===== src/rtl/uart_tx_scheduler.sv =====
// -----------------------------------------------------------------------------
// uart_tx_scheduler
//
// Shares one 8N1 serial transmit line among N_REQ byte requesters. A
// round-robin arbiter picks one requester while the line is idle and latches
// its byte. A single FSM then serialises the frame: start bit, 8 data bits
// LSB first, stop bit. Each bit lasts CLKS_PER_BIT clock cycles.
//
// Ports
//   CLK     in   1              system clock, all logic on rising edge
//   RST     in   1              synchronous active-high reset
//   REQ     in   N_REQ          per-requester request, held until its GNT bit
//   DATA    in   N_REQ*DATA_W   flattened bytes, requester i at [i*8+7:i*8]
//   GNT     out  N_REQ          one-hot, one-cycle pulse on the latching edge
//   BUSY    out  1              high from start bit through stop bit
//   DONE    out  1              one-cycle pulse after the stop bit
//   TX_OUT  out  1              serial line, idle high
// -----------------------------------------------------------------------------
module uart_tx_scheduler #(
    parameter int N_REQ        = 4,
    parameter int CLKS_PER_BIT = 4,
    parameter int DATA_W       = 8
) (
    input  logic                      CLK,
    input  logic                      RST,
    input  logic [N_REQ-1:0]          REQ,
    input  logic [N_REQ*DATA_W-1:0]   DATA,
    output logic [N_REQ-1:0]          GNT,
    output logic                      BUSY,
    output logic                      DONE,
    output logic                      TX_OUT
);

    localparam int BAUD_W = (CLKS_PER_BIT > 1) ? $clog2(CLKS_PER_BIT) : 1;
    localparam int PTR_W  = $clog2(N_REQ);

    localparam logic [BAUD_W-1:0] BAUD_LAST = BAUD_W'(CLKS_PER_BIT - 1);
    localparam logic [BAUD_W-1:0] BAUD_ONE  = BAUD_W'(1'b1);
    localparam logic [PTR_W-1:0]  PTR_LAST  = PTR_W'(N_REQ - 1);
    localparam logic [PTR_W-1:0]  PTR_ONE   = PTR_W'(1'b1);
    localparam logic [N_REQ-1:0]  GNT_ONE   = N_REQ'(1'b1);

    typedef enum logic [1:0] {
        ST_IDLE  = 2'd0,
        ST_START = 2'd1,
        ST_DATA  = 2'd2,
        ST_STOP  = 2'd3
    } state_t;

    state_t              state_r;
    logic [BAUD_W-1:0]   baud_r;
    logic [2:0]          bit_r;
    logic [DATA_W-1:0]   shift_r;
    logic [PTR_W-1:0]    ptr_r;

    logic [PTR_W-1:0]    winner_s;
    logic [DATA_W-1:0]   win_byte_s;
    logic                baud_end_s;

    // First set request bit at or above the pointer, wrapping to 0. The loop
    // runs from the farthest candidate back to the nearest so that the last
    // assignment made is the nearest set bit.
    function automatic logic [PTR_W-1:0] rr_pick(
        input logic [N_REQ-1:0] req_vec,
        input logic [PTR_W-1:0] start_ptr
    );
        logic [PTR_W-1:0] idx;
        logic [PTR_W-1:0] pick;
        pick = '0;
        for (int k = N_REQ - 1; k >= 0; k--) begin
            idx  = PTR_W'((int'(start_ptr) + k) % N_REQ);
            pick = req_vec[idx] ? idx : pick;
        end
        return pick;
    endfunction

    // Round-robin winner and the byte it offers.
    always_comb begin
        winner_s   = rr_pick(REQ, ptr_r);
        win_byte_s = '0;
        for (int i = 0; i < N_REQ; i++) begin
            win_byte_s = (winner_s == PTR_W'(i)) ? DATA[i*DATA_W +: DATA_W] : win_byte_s;
        end
    end

    assign baud_end_s = (baud_r == BAUD_LAST);

    // Arbitration, frame FSM, baud/bit counters and registered outputs.
    always_ff @(posedge CLK) begin
        if (RST) begin
            state_r <= ST_IDLE;
            baud_r  <= '0;
            bit_r   <= 3'd0;
            shift_r <= '0;
            ptr_r   <= '0;
            GNT     <= '0;
            BUSY    <= 1'b0;
            DONE    <= 1'b0;
            TX_OUT  <= 1'b1;
        end else begin
            // GNT and DONE are single-cycle pulses unless re-asserted below.
            GNT  <= '0;
            DONE <= 1'b0;
            case (state_r)
                ST_IDLE: begin
                    baud_r <= '0;
                    bit_r  <= 3'd0;
                    if (|REQ) begin
                        GNT     <= GNT_ONE << winner_s;
                        shift_r <= win_byte_s;
                        ptr_r   <= (winner_s == PTR_LAST) ? '0 : winner_s + PTR_ONE;
                        state_r <= ST_START;
                        TX_OUT  <= 1'b0;
                        BUSY    <= 1'b1;
                    end else begin
                        state_r <= ST_IDLE;
                        TX_OUT  <= 1'b1;
                        BUSY    <= 1'b0;
                    end
                end
                ST_START: begin
                    if (baud_end_s) begin
                        baud_r  <= '0;
                        bit_r   <= 3'd0;
                        state_r <= ST_DATA;
                        TX_OUT  <= shift_r[0];
                    end else begin
                        baud_r  <= baud_r + BAUD_ONE;
                    end
                end
                ST_DATA: begin
                    if (baud_end_s) begin
                        baud_r <= '0;
                        if (bit_r == 3'd7) begin
                            state_r <= ST_STOP;
                            TX_OUT  <= 1'b1;
                        end else begin
                            // Shift so the next bit to send is always shift_r[0].
                            bit_r   <= bit_r + 3'd1;
                            shift_r <= {1'b0, shift_r[DATA_W-1:1]};
                            TX_OUT  <= shift_r[1];
                        end
                    end else begin
                        baud_r <= baud_r + BAUD_ONE;
                    end
                end
                ST_STOP: begin
                    if (baud_end_s) begin
                        baud_r  <= '0;
                        state_r <= ST_IDLE;
                        BUSY    <= 1'b0;
                        DONE    <= 1'b1;
                        TX_OUT  <= 1'b1;
                    end else begin
                        baud_r <= baud_r + BAUD_ONE;
                    end
                end
                default: begin
                    state_r <= ST_IDLE;
                    baud_r  <= '0;
                    bit_r   <= 3'd0;
                    BUSY    <= 1'b0;
                    TX_OUT  <= 1'b1;
                end
            endcase
        end
    end

endmodule


===== config.mk =====
export PLATFORM = asap7
export DESIGN_NAME = uart_tx_scheduler
export DESIGN_NICKNAME = d
export VERILOG_FILES = /design/src/rtl/uart_tx_scheduler.sv
export SDC_FILE = /design/constraint.sdc
export NUM_CORES = 1
export LEC_CHECK = 0
export ABC_AREA = 1
export BUFFER_PORTS_ARGS = -buffer_cell BUFx2_ASAP7_75t_R
export CAP_MARGIN = 0
export CORE_UTILIZATION = 35
export CORNER = TC
export CTS_CLUSTER_DIAMETER = 15
export CTS_CLUSTER_SIZE = 8
export DETAILED_ROUTE_END_ITERATION = 7
export PLACE_DENSITY_LB_ADDON = 0.2
export SETUP_SLACK_MARGIN = 2.0
export SYNTH_ARGS = -nofsm -noshare
export SYNTH_HDL_FRONTEND = slang
export SYNTH_SLANG_ARGS = --single-unit
export TNS_END_PERCENT = 100

===== constraint.sdc =====
# times in ps, capacitances in fF
create_clock -name CLK -period 660 [get_ports CLK]
set_clock_uncertainty 5 [all_clocks]
set_input_delay 99 -clock CLK [delete_from_list [all_inputs] [get_ports CLK]]
set_output_delay 99 -clock CLK [all_outputs]
set_load 1 [all_outputs]

---- Word-level counts from Yosys, hierarchy flattened ----
Cells that the tools add are included.
storage, ports and cells
  output and inout port bits .............. 7
  bits in registers ....................... 24
  logic and storage cells ................. 95
  input bits .............................. 38
operators by class
  eq/ne operators ......................... 14
  reductions and logical operators ........ 15
  bitwise gates (word level) .............. 3
  add/sub/neg operators ................... 6
  shift operators ......................... 1
  muxes and demuxes ....................... 43
  order comparisons ....................... 4
operator list
  operator               count
  $mux W8                7
  $mux W2                10
  $pmux W8 S2            1
  $mux W1                13
  $lt A2 B3 Y1 const B   4
  $ne A2 B2 Y1 const B   6
  $reduce_and A4 Y1      3
  $eq A2 B2 Y1 const B   5
  $mux W3                3
  $pmux W3 S3            1
  $bmux W1 S2            4
  $pmux W2 S4            1
  $add A2 B1 Y2 const B  3
  $reduce_or A3 Y1       2
  $add A2 B2 Y2 const B  2
  $eq A2 B1 Y1 const B   2
  $logic_not A2 Y1       2
  $pmux W1 S4            1
  $pmux W2 S2            1
  $reduce_and A2 Y1      2
  $reduce_bool A2 Y1     2
  $reduce_or A4 Y1       1
  $shl A1 B2 Y4 const A  1
  $add A3 B1 Y3 const B  1
  6 further kinds        8

---- Longest topological paths before layout ----
Gate-level depths: netlist (run 1).
  word-level depth ........................ 14
  gate-level depth with buffers ........... 16
  depth with buffers taken out ............ 15

---- Worst setup path before layout (run 1) ----
No wires, ideal clock.
  kind .................................... input to register
  from .................................... input REQ[0]
  to ...................................... register shift_r[1]
  setup slack ............................. 309.0 ps
  arrival time ............................ 325.4 ps
  setup time .............................. 20.6 ps
  cell stages on the path ................. 12
  required time ........................... 634.4 ps
  buffers on the path ..................... 0
  cells stage by stage .................... NAND2x1 AOI21x1 INVx1 AND2x2 OAI21x1 AOI21x1 INVx4 NOR2x2 NAND2x1 NAND3x1 OAI21x1 AOI21x1
between the ends
  word-level cells in the longest chain between the ends .. 13
  elaborated cells between the ends (all ways) .. 25
  those cells by class .................... eq/ne: 4; mux: 18; reduce/logical: 3
RTL lines
  item                           line  RTL
  start, declared                26    input logic [N_REQ-1:0] REQ,
  $bmux W1 S2                    72    pick = req_vec[idx] ? idx : pick;
  $mux W1 (not written as such)  72
  $mux W2 (4 in series)          72
  $logic_not A2 Y1               82    win_byte_s = (winner_s == PTR_W'(i)) ? DATA[i*DATA_W +: DATA_W] : win_byte_s;
  $mux W8 (4 in series)          82
  $mux W8                        108   if (|REQ) begin
  $pmux W8 S2                    104   case (state_r)
  end signal, assigned           110   shift_r <= win_byte_s;
  end signal, assigned           140   shift_r <= {1'b0, shift_r[DATA_W-1:1]};
  end, declared                  53    logic [DATA_W-1:0] shift_r;
Several ways; a longest one is shown, not always the timed one. The select of a mux whose other input is x is not followed.
A chain may end at the register's enable or synchronous reset.

---- Worst setup path in the final report (run 1) ----
  from .................................... register state_r[0]
  to ...................................... register shift_r[0]
between the ends
  word-level cells in the longest chain between the ends .. 3
  elaborated cells between the ends (all ways) .. 8
  those cells by class .................... eq/ne: 4; mux: 1; reduce/logical: 3
RTL lines
  item                                                          line  RTL
  start, declared                                               50    state_t state_r;
  start signal, assigned                                        91    state_r <= ST_IDLE;
  start signal, assigned                                        112   state_r <= ST_START;
  start signal, assigned                                        116   state_r <= ST_IDLE;
  $eq A2 B2 Y1 or $logic_not A2 Y1 (tied branches)              104
  $ne A2 B2 Y1 (no line) or $reduce_bool A2 Y1 (tied branches)  --
  $reduce_and A4 Y1 (no line)                                   --
Several ways; a longest one is shown, not always the timed one.

==> flow_metrics.env, run 1 <==
export IMPL_m4_length_microns=46
export IMPL_start_util_pct=36.2
export IMPL_grt_start_max_net_pins=19
export IMPL_syn_nets=259
export IMPL_via_count=1806
export IMPL_slew_headroom_pct=51.4
export IMPL_worstSetupPathType="flip-flop to flip-flop"
export IMPL_tightest_slew_ps=155
export IMPL_gr_total_overflow=0
export IMPL_critPathSlowestCell="DFFHQNx1"
export IMPL_drive_gt1_share_pct=32.8
export IMPL_cp_top_family="compound AO/OA/AOI/OAI gates"
export IMPL_crit_fanout=18
export IMPL_p_total_mw=0.281
export IMPL_status="finished, final reports clean"
export IMPL_io_buffers=44
export IMPL_rows=31
export IMPL_dr_pass1_iters=3
export IMPL_synth_cell_area_sq_um=25.9
export IMPL_cts_max_path_buffers=2
export IMPL_ys_seq_elements=24
export IMPL_nNetsFinal=304
export IMPL_dpl_cell_area_sq_um=30.3
export IMPL_drv_slew=0
export IMPL_critical_path_max_stage_delay_ps=80
export IMPL_setup_tns_ps=0
export IMPL_ant_nets=0
export IMPL_fin_ws_ps=246
export IMPL_clockRootBuffer="BUFx2"
export IMPL_ys_types=30
export IMPL_viasPerCell=5.52
export IMPL_pre_cts_ws_ps=252
export IMPL_grt_pass1_wl_microns=807
export IMPL_synth_cells=221
export IMPL_die_x_microns=10.6
export IMPL_clkSlewWorstSetupHoldPaths_ps=41
export IMPL_cts_sinks=24
export IMPL_fmax_mhz=2420
export IMPL_cp_common_cell="INVx1"
export IMPL_cp_end_kind="flip-flop"
export IMPL_htreeDepth=1
export IMPL_area_growth_pct=18.5
export IMPL_rsz0062_at_grt="false"
export IMPL_dieArea_sq_um=112
export IMPL_wl_m3_microns=216
export IMPL_wl_per_cell_microns=1.46
export IMPL_syn_avg_cell_area_sq_um=0.117
export IMPL_grt_usage_pct=5.54
export IMPL_required_ps=690
export IMPL_ys_seq_area_share_pct=27.1
export IMPL_coreArea_sq_um=71.4
export IMPL_hp_class="flip-flop to flip-flop"
export IMPL_first_global_vias=1802
export IMPL_cp_arrival_ps=444
export IMPL_m2_length_microns=202
export IMPL_diodes=0
export IMPL_clk_latency_ps=49
export IMPL_yosysWarnings=1
export IMPL_ctsHoldBuffers=0
export IMPL_peakVddDrop_mv=1.65
export IMPL_drc=0
export IMPL_power_density_nw_per_um2=9160
export IMPL_ctsResizeCount=0
export IMPL_post_cts_setup_buffer_count=0
export IMPL_drt_initial_drc_count=46
export IMPL_finalCritPeriodShare_pct=62.7
export IMPL_cts_tree="done"
export IMPL_ff2ff_setup_slack_ps=246
export IMPL_dp_hpwl_microns=409
export IMPL_period_minus_slack_ps=414
export IMPL_die_y_microns=10.6
export IMPL_crit_buf_inv=3
export IMPL_finalInstanceArea_sq_um=30.6
export IMPL_synth_flop_cell="DFFHQNx1"
export IMPL_place_congestion=0.561
export IMPL_totalWireLength_microns=476
export IMPL_start_kind="flip-flop"
export IMPL_io_pins=45
export IMPL_cts_made_buffers=3
export IMPL_max_cap_viol_count=0
export IMPL_cp_cell_sequence="INVx1, NOR2x1, INVx1, NOR2x1, AO21x1, INVx1, AOI21x1, OAI21x1, AOI21x1"
export IMPL_p_leak_nw=24.0
export IMPL_setup_violations=0
export IMPL_hold_viol_final=0
export IMPL_synthArstFlopShare_pct=0
## layer usage
| metal | track usage (%) | share of wire [%] |
|---|---|---|
| M3 | 10.5 | 45 |
| M2 | 12.5 | 42 |
| M6 | 0 | 0 |
| M5 | 1.25 | 2.5 |
| M7 | 0 | 0 |
| M4 | 2.79 | 9.7 |
## registers in the layout (all words and copies together) (netlist names)
name     cells
shift_r      8
GNT          4
bit_r        3
baud_r       2
ptr_r        2
state_r      2
BUSY         1
DONE         1
TX_OUT       1
## cell type report
class	instances	area [sq um]
Inverter	32	1.56
Fill cell	402	40.8
Tap cell	62	1.81
Multi-Input combinational cell	161	16.7
Clock buffer	4	0.335
Timing Repair Buffer	44	3.21
Sequential cell	24	7.00
## power breakdown
| part | switching, mW | internal, mW |
|---|---|---|
| clock | 0.0132 | 0.00747 |
| sequential | 0.0114 | 0.0635 |
| combinational | 0.114 | 0.0711 |
| total | 0.139 | 0.142 |
## cell usage in the layout, fill, tap and decap left out, types with 4 or more instances in the layout
master / n
BUFx2: 47
NAND2x1: 31
INVx1: 27
DFFHQNx1: 24
AOI21x1: 21
NOR2x1: 19
OAI21x1: 17
AO21x1: 14
AND2x2: 13
AND3x1: 8
OA21x2: 6
NAND3x1: 5
OR3x1: 4
NAND2x2: 4
NOR2x2: 4
## logic make-up (layout without fill, tap and decap cells)
group	after synthesis	after routing	share of synthesized area (%)
XOR/XNOR	2	2	1.35
buffers and inverters	36	80	8.23
flip-flops	24	24	27.1
AND/OR/NAND/NOR	95	95	36.0
AO/OA/AOI/OAI	64	64	27.4
## synth_stat cells, types with 2 or more instances
| cell | instances | share of area, % |
|---|---|---|
| DFFHQNx1 | 24 | 27 |
| NAND2x1 | 31 | 10 |
| NOR2x1 | 19 | 6.4 |
| AO21x1 | 14 | 4.7 |
| AOI22x1 | 2 | 1.1 |
| INVx1 | 27 | 4.6 |
| AND2x4 | 2 | 1.1 |
| OA211x2 | 3 | 1.4 |
| AND2x2 | 13 | 4.4 |
| OR2x2 | 2 | 0.68 |
| NAND3x1 | 5 | 3.1 |
| AND3x1 | 8 | 2.7 |
| INVx2 | 3 | 0.68 |
| OR3x1 | 4 | 1.4 |
| OAI21x1 | 17 | 7.7 |
| AOI21x1 | 21 | 9.5 |
| OA21x2 | 6 | 2.4 |
| OR4x1 | 2 | 0.79 |
| NOR2x2 | 4 | 2.3 |
| NAND2x2 | 4 | 2.3 |
## final timing paths
check | cells past startpoint | from | to
setup reg to reg | 9 | state_r[0]$_SDFFE_PP0P_ | shift_r[0]$_SDFFE_PP0P_
hold reg to reg | 1 | TX_OUT$_SDFFE_PP1P_ | TX_OUT$_SDFFE_PP1P_
hold / removal | 1 | TX_OUT$_SDFFE_PP1P_ | TX_OUT$_SDFFE_PP1P_
setup / recovery | 9 | state_r[0]$_SDFFE_PP0P_ | shift_r[0]$_SDFFE_PP0P_
## stage by stage
stage / utilization (%) / hold WS (ps) / std cells
after CTS: 42.9 / 48.2 / 327
after floorplan: - / 46.9 / 221
final: 42.9 / 47.7 / 327
after global routing: 42.9 / 50.6 / 327
after detailed placement: 42.4 / 48.5 / 323
after global placement: 42.4 / 49.0 / 323
Note: power is estimated with default switching activity, not from simulation.
==> run 2, diff against run 1 <==
==> constraint.sdc (replaced) <==
# times in ps, capacitances in fF
create_clock -name CLK -period 365 [get_ports CLK]
set_clock_uncertainty 5 [all_clocks]
set_input_delay 54.75 -clock CLK [delete_from_list [all_inputs] [get_ports CLK]]
set_output_delay 54.75 -clock CLK [all_outputs]
set_load 1 [all_outputs]
==> flow_metrics.env, run 2 (synthesis results as in run 1) <==
export IMPL_dp_hpwl_microns=416
export IMPL_via_count=1876
export IMPL_ff2ff_setup_slack_ps=18
export IMPL_hold_viol_final=0
export IMPL_place_congestion=0.551
export IMPL_grt_usage_pct=5.68
export IMPL_fmax_mhz=2880
export IMPL_period_minus_slack_ps=347
export IMPL_required_ps=397
export IMPL_critical_path_max_stage_delay_ps=60
export IMPL_dieArea_sq_um=112
export IMPL_area_growth_pct=21.3
export IMPL_status="finished, final reports clean"
export IMPL_cp_end_kind="flip-flop"
export IMPL_setup_violations=0
export IMPL_io_buffers=44
export IMPL_top_regs="shift_r (8), GNT (4), bit_r (3)"
export IMPL_drv_slew=0
export IMPL_peakVddDrop_mv=3.72
export IMPL_diodes=0
export IMPL_grt_pass1_wl_microns=831
export IMPL_wl_m3_microns=217
export IMPL_pwr_share_comb_pct=68.8
export IMPL_ctsResizeCount=0
export IMPL_rows=31
export IMPL_cts_tree="done"
export IMPL_drc=0
export IMPL_viasPerCell=5.60
export IMPL_clkSlewWorstSetupHoldPaths_ps=47
export IMPL_start_util_pct=36.2
export IMPL_holdWs_ps=23.1
export IMPL_dr_pass1_iters=3
export IMPL_rsz0062_at_grt="false"
export IMPL_layout_common_cells="BUFx2 (47), NAND2x1 (31), INVx1 (27), DFFHQNx1 (24), AOI21x1 (21)"
export IMPL_m4_length_microns=45
export IMPL_switchingPower_mw=0.256
export IMPL_tightest_slew_ps=62.6
export IMPL_finalInstanceArea_sq_um=31.4
export IMPL_m2_length_microns=208
export IMPL_cts_made_buffers=3
export IMPL_hp_class="input pin to flip-flop"
export IMPL_p_leak_nw=25.2
export IMPL_finalCritPeriodShare_pct=95.1
export IMPL_crit_fanout=8
export IMPL_dpl_cell_area_sq_um=30.9
export IMPL_cts_max_path_buffers=2
export IMPL_die_x_microns=10.6
export IMPL_gr_total_overflow=0
export IMPL_clkPwrFrac_pct=6.7
export IMPL_regMostFlops="shift_r"
export IMPL_cts_sinks=24
export IMPL_die_y_microns=10.6
export IMPL_fillers=420
export IMPL_clockRootBuffer="BUFx2"
export IMPL_nNetsFinal=312
export IMPL_start_kind="flip-flop"
export IMPL_drive_gt1_share_pct=34.8
export IMPL_final_common_cell="BUFx2"
export IMPL_worstSetupPathType="flip-flop to flip-flop"
export IMPL_totalWireLength_microns=485
export IMPL_slew_headroom_pct=80.4
export IMPL_largest_reg_flops=8
export IMPL_fin_util_pct=43.9
export IMPL_drt_initial_drc_count=17
export IMPL_power_density_nw_per_um2=16700
export IMPL_p_int_mw=0.269
export IMPL_cp_arrival_ps=379
export IMPL_setup_tns_ps=0
export IMPL_switching_share_pct=48.7
export IMPL_clk_latency_ps=52
export IMPL_max_cap_viol_count=0
export IMPL_cp_common_cell="NAND2x1"
export IMPL_critPathSlowestCell="DFFHQNx1"
export IMPL_seq_power_share_pct=24.6
export IMPL_first_global_vias=1889
export IMPL_coreArea_sq_um=71.4
export IMPL_htreeDepth=1
export IMPL_ant_nets=0
export IMPL_io_pins=45
export IMPL_grt_start_max_net_pins=18
export IMPL_cp_cell_sequence="BUFx6f, INVx6, NAND2x2, NAND2x1, AND2x4, INVx2, NAND2x2, INVx1, NAND2x1, OAI21x1, NOR2x2, NAND2x1, NAND3x1, OAI21x1, AOI21x1"
export IMPL_wl_per_cell_microns=1.45
## run 2: worst paths after layout
path,start,to,depth (start not counted)
max,ptr_r[0]$_SDFFE_PP0P_,shift_r[0]$_SDFFE_PP0P_,15
min reg2reg,TX_OUT$_SDFFE_PP1P_,TX_OUT$_SDFFE_PP1P_,1
max reg2reg,ptr_r[0]$_SDFFE_PP0P_,shift_r[0]$_SDFFE_PP0P_,15
min,RST,shift_r[0]$_SDFFE_PP0P_,2
## run 2: routing by layer
metal	share of wire [%]	track usage, %
M2	43	12.2
M3	45	10.8
M4	9.3	3.01
M5	2.9	1.77
M6	0	0
M7	0	0
## run 2: cell type report
type,instances,area [sq um],area share (%)
tap,62,1.81,5.76
inverter,32,1.56,4.97
sequential,24,7.00,22.3
clock buffer,3,0.219,0.697
timing repair buffer,52,3.97,12.6
clock inverter,1,0.0729,0.232
multi-input combinational,161,16.7,53.4
## run 2: what timing repair did
action	in CTS	in global routing
hold buffers	0	0
endpoints found under the setup margin	0	2
setup buffers	0	2
## run 2: metrics by stage
step	power [mW]	cells	worst slack, ps
floorplan	0.441	221	23.3
global placement	0.490	329	16.5
detailed placement	0.491	329	11.6
CTS	0.523	333	9.06
global route	0.550	335	3.65
finish	0.525	335	17.8
## run 2: power groups by stage
stage	combinational [mW]	clock [mW]	sequential [mW]
finish	0.361	0.0350	0.129
global route	0.382	0.0373	0.130
CTS	0.358	0.0349	0.129
detailed placement	0.358	0	0.133
global placement	0.357	0	0.133
floorplan	0.307	0	0.133
## run 2: worst max-delay path: cells and delay by family (launching register included)
| family | cells | cell delay, ps |
|---|---|---|
| AOI/OAI and AO/OA | 3 | 50 |
| buffers and inverters | 4 | 64 |
| DFF | 1 | 60 |
| and+or+nand+nor | 8 | 150 |
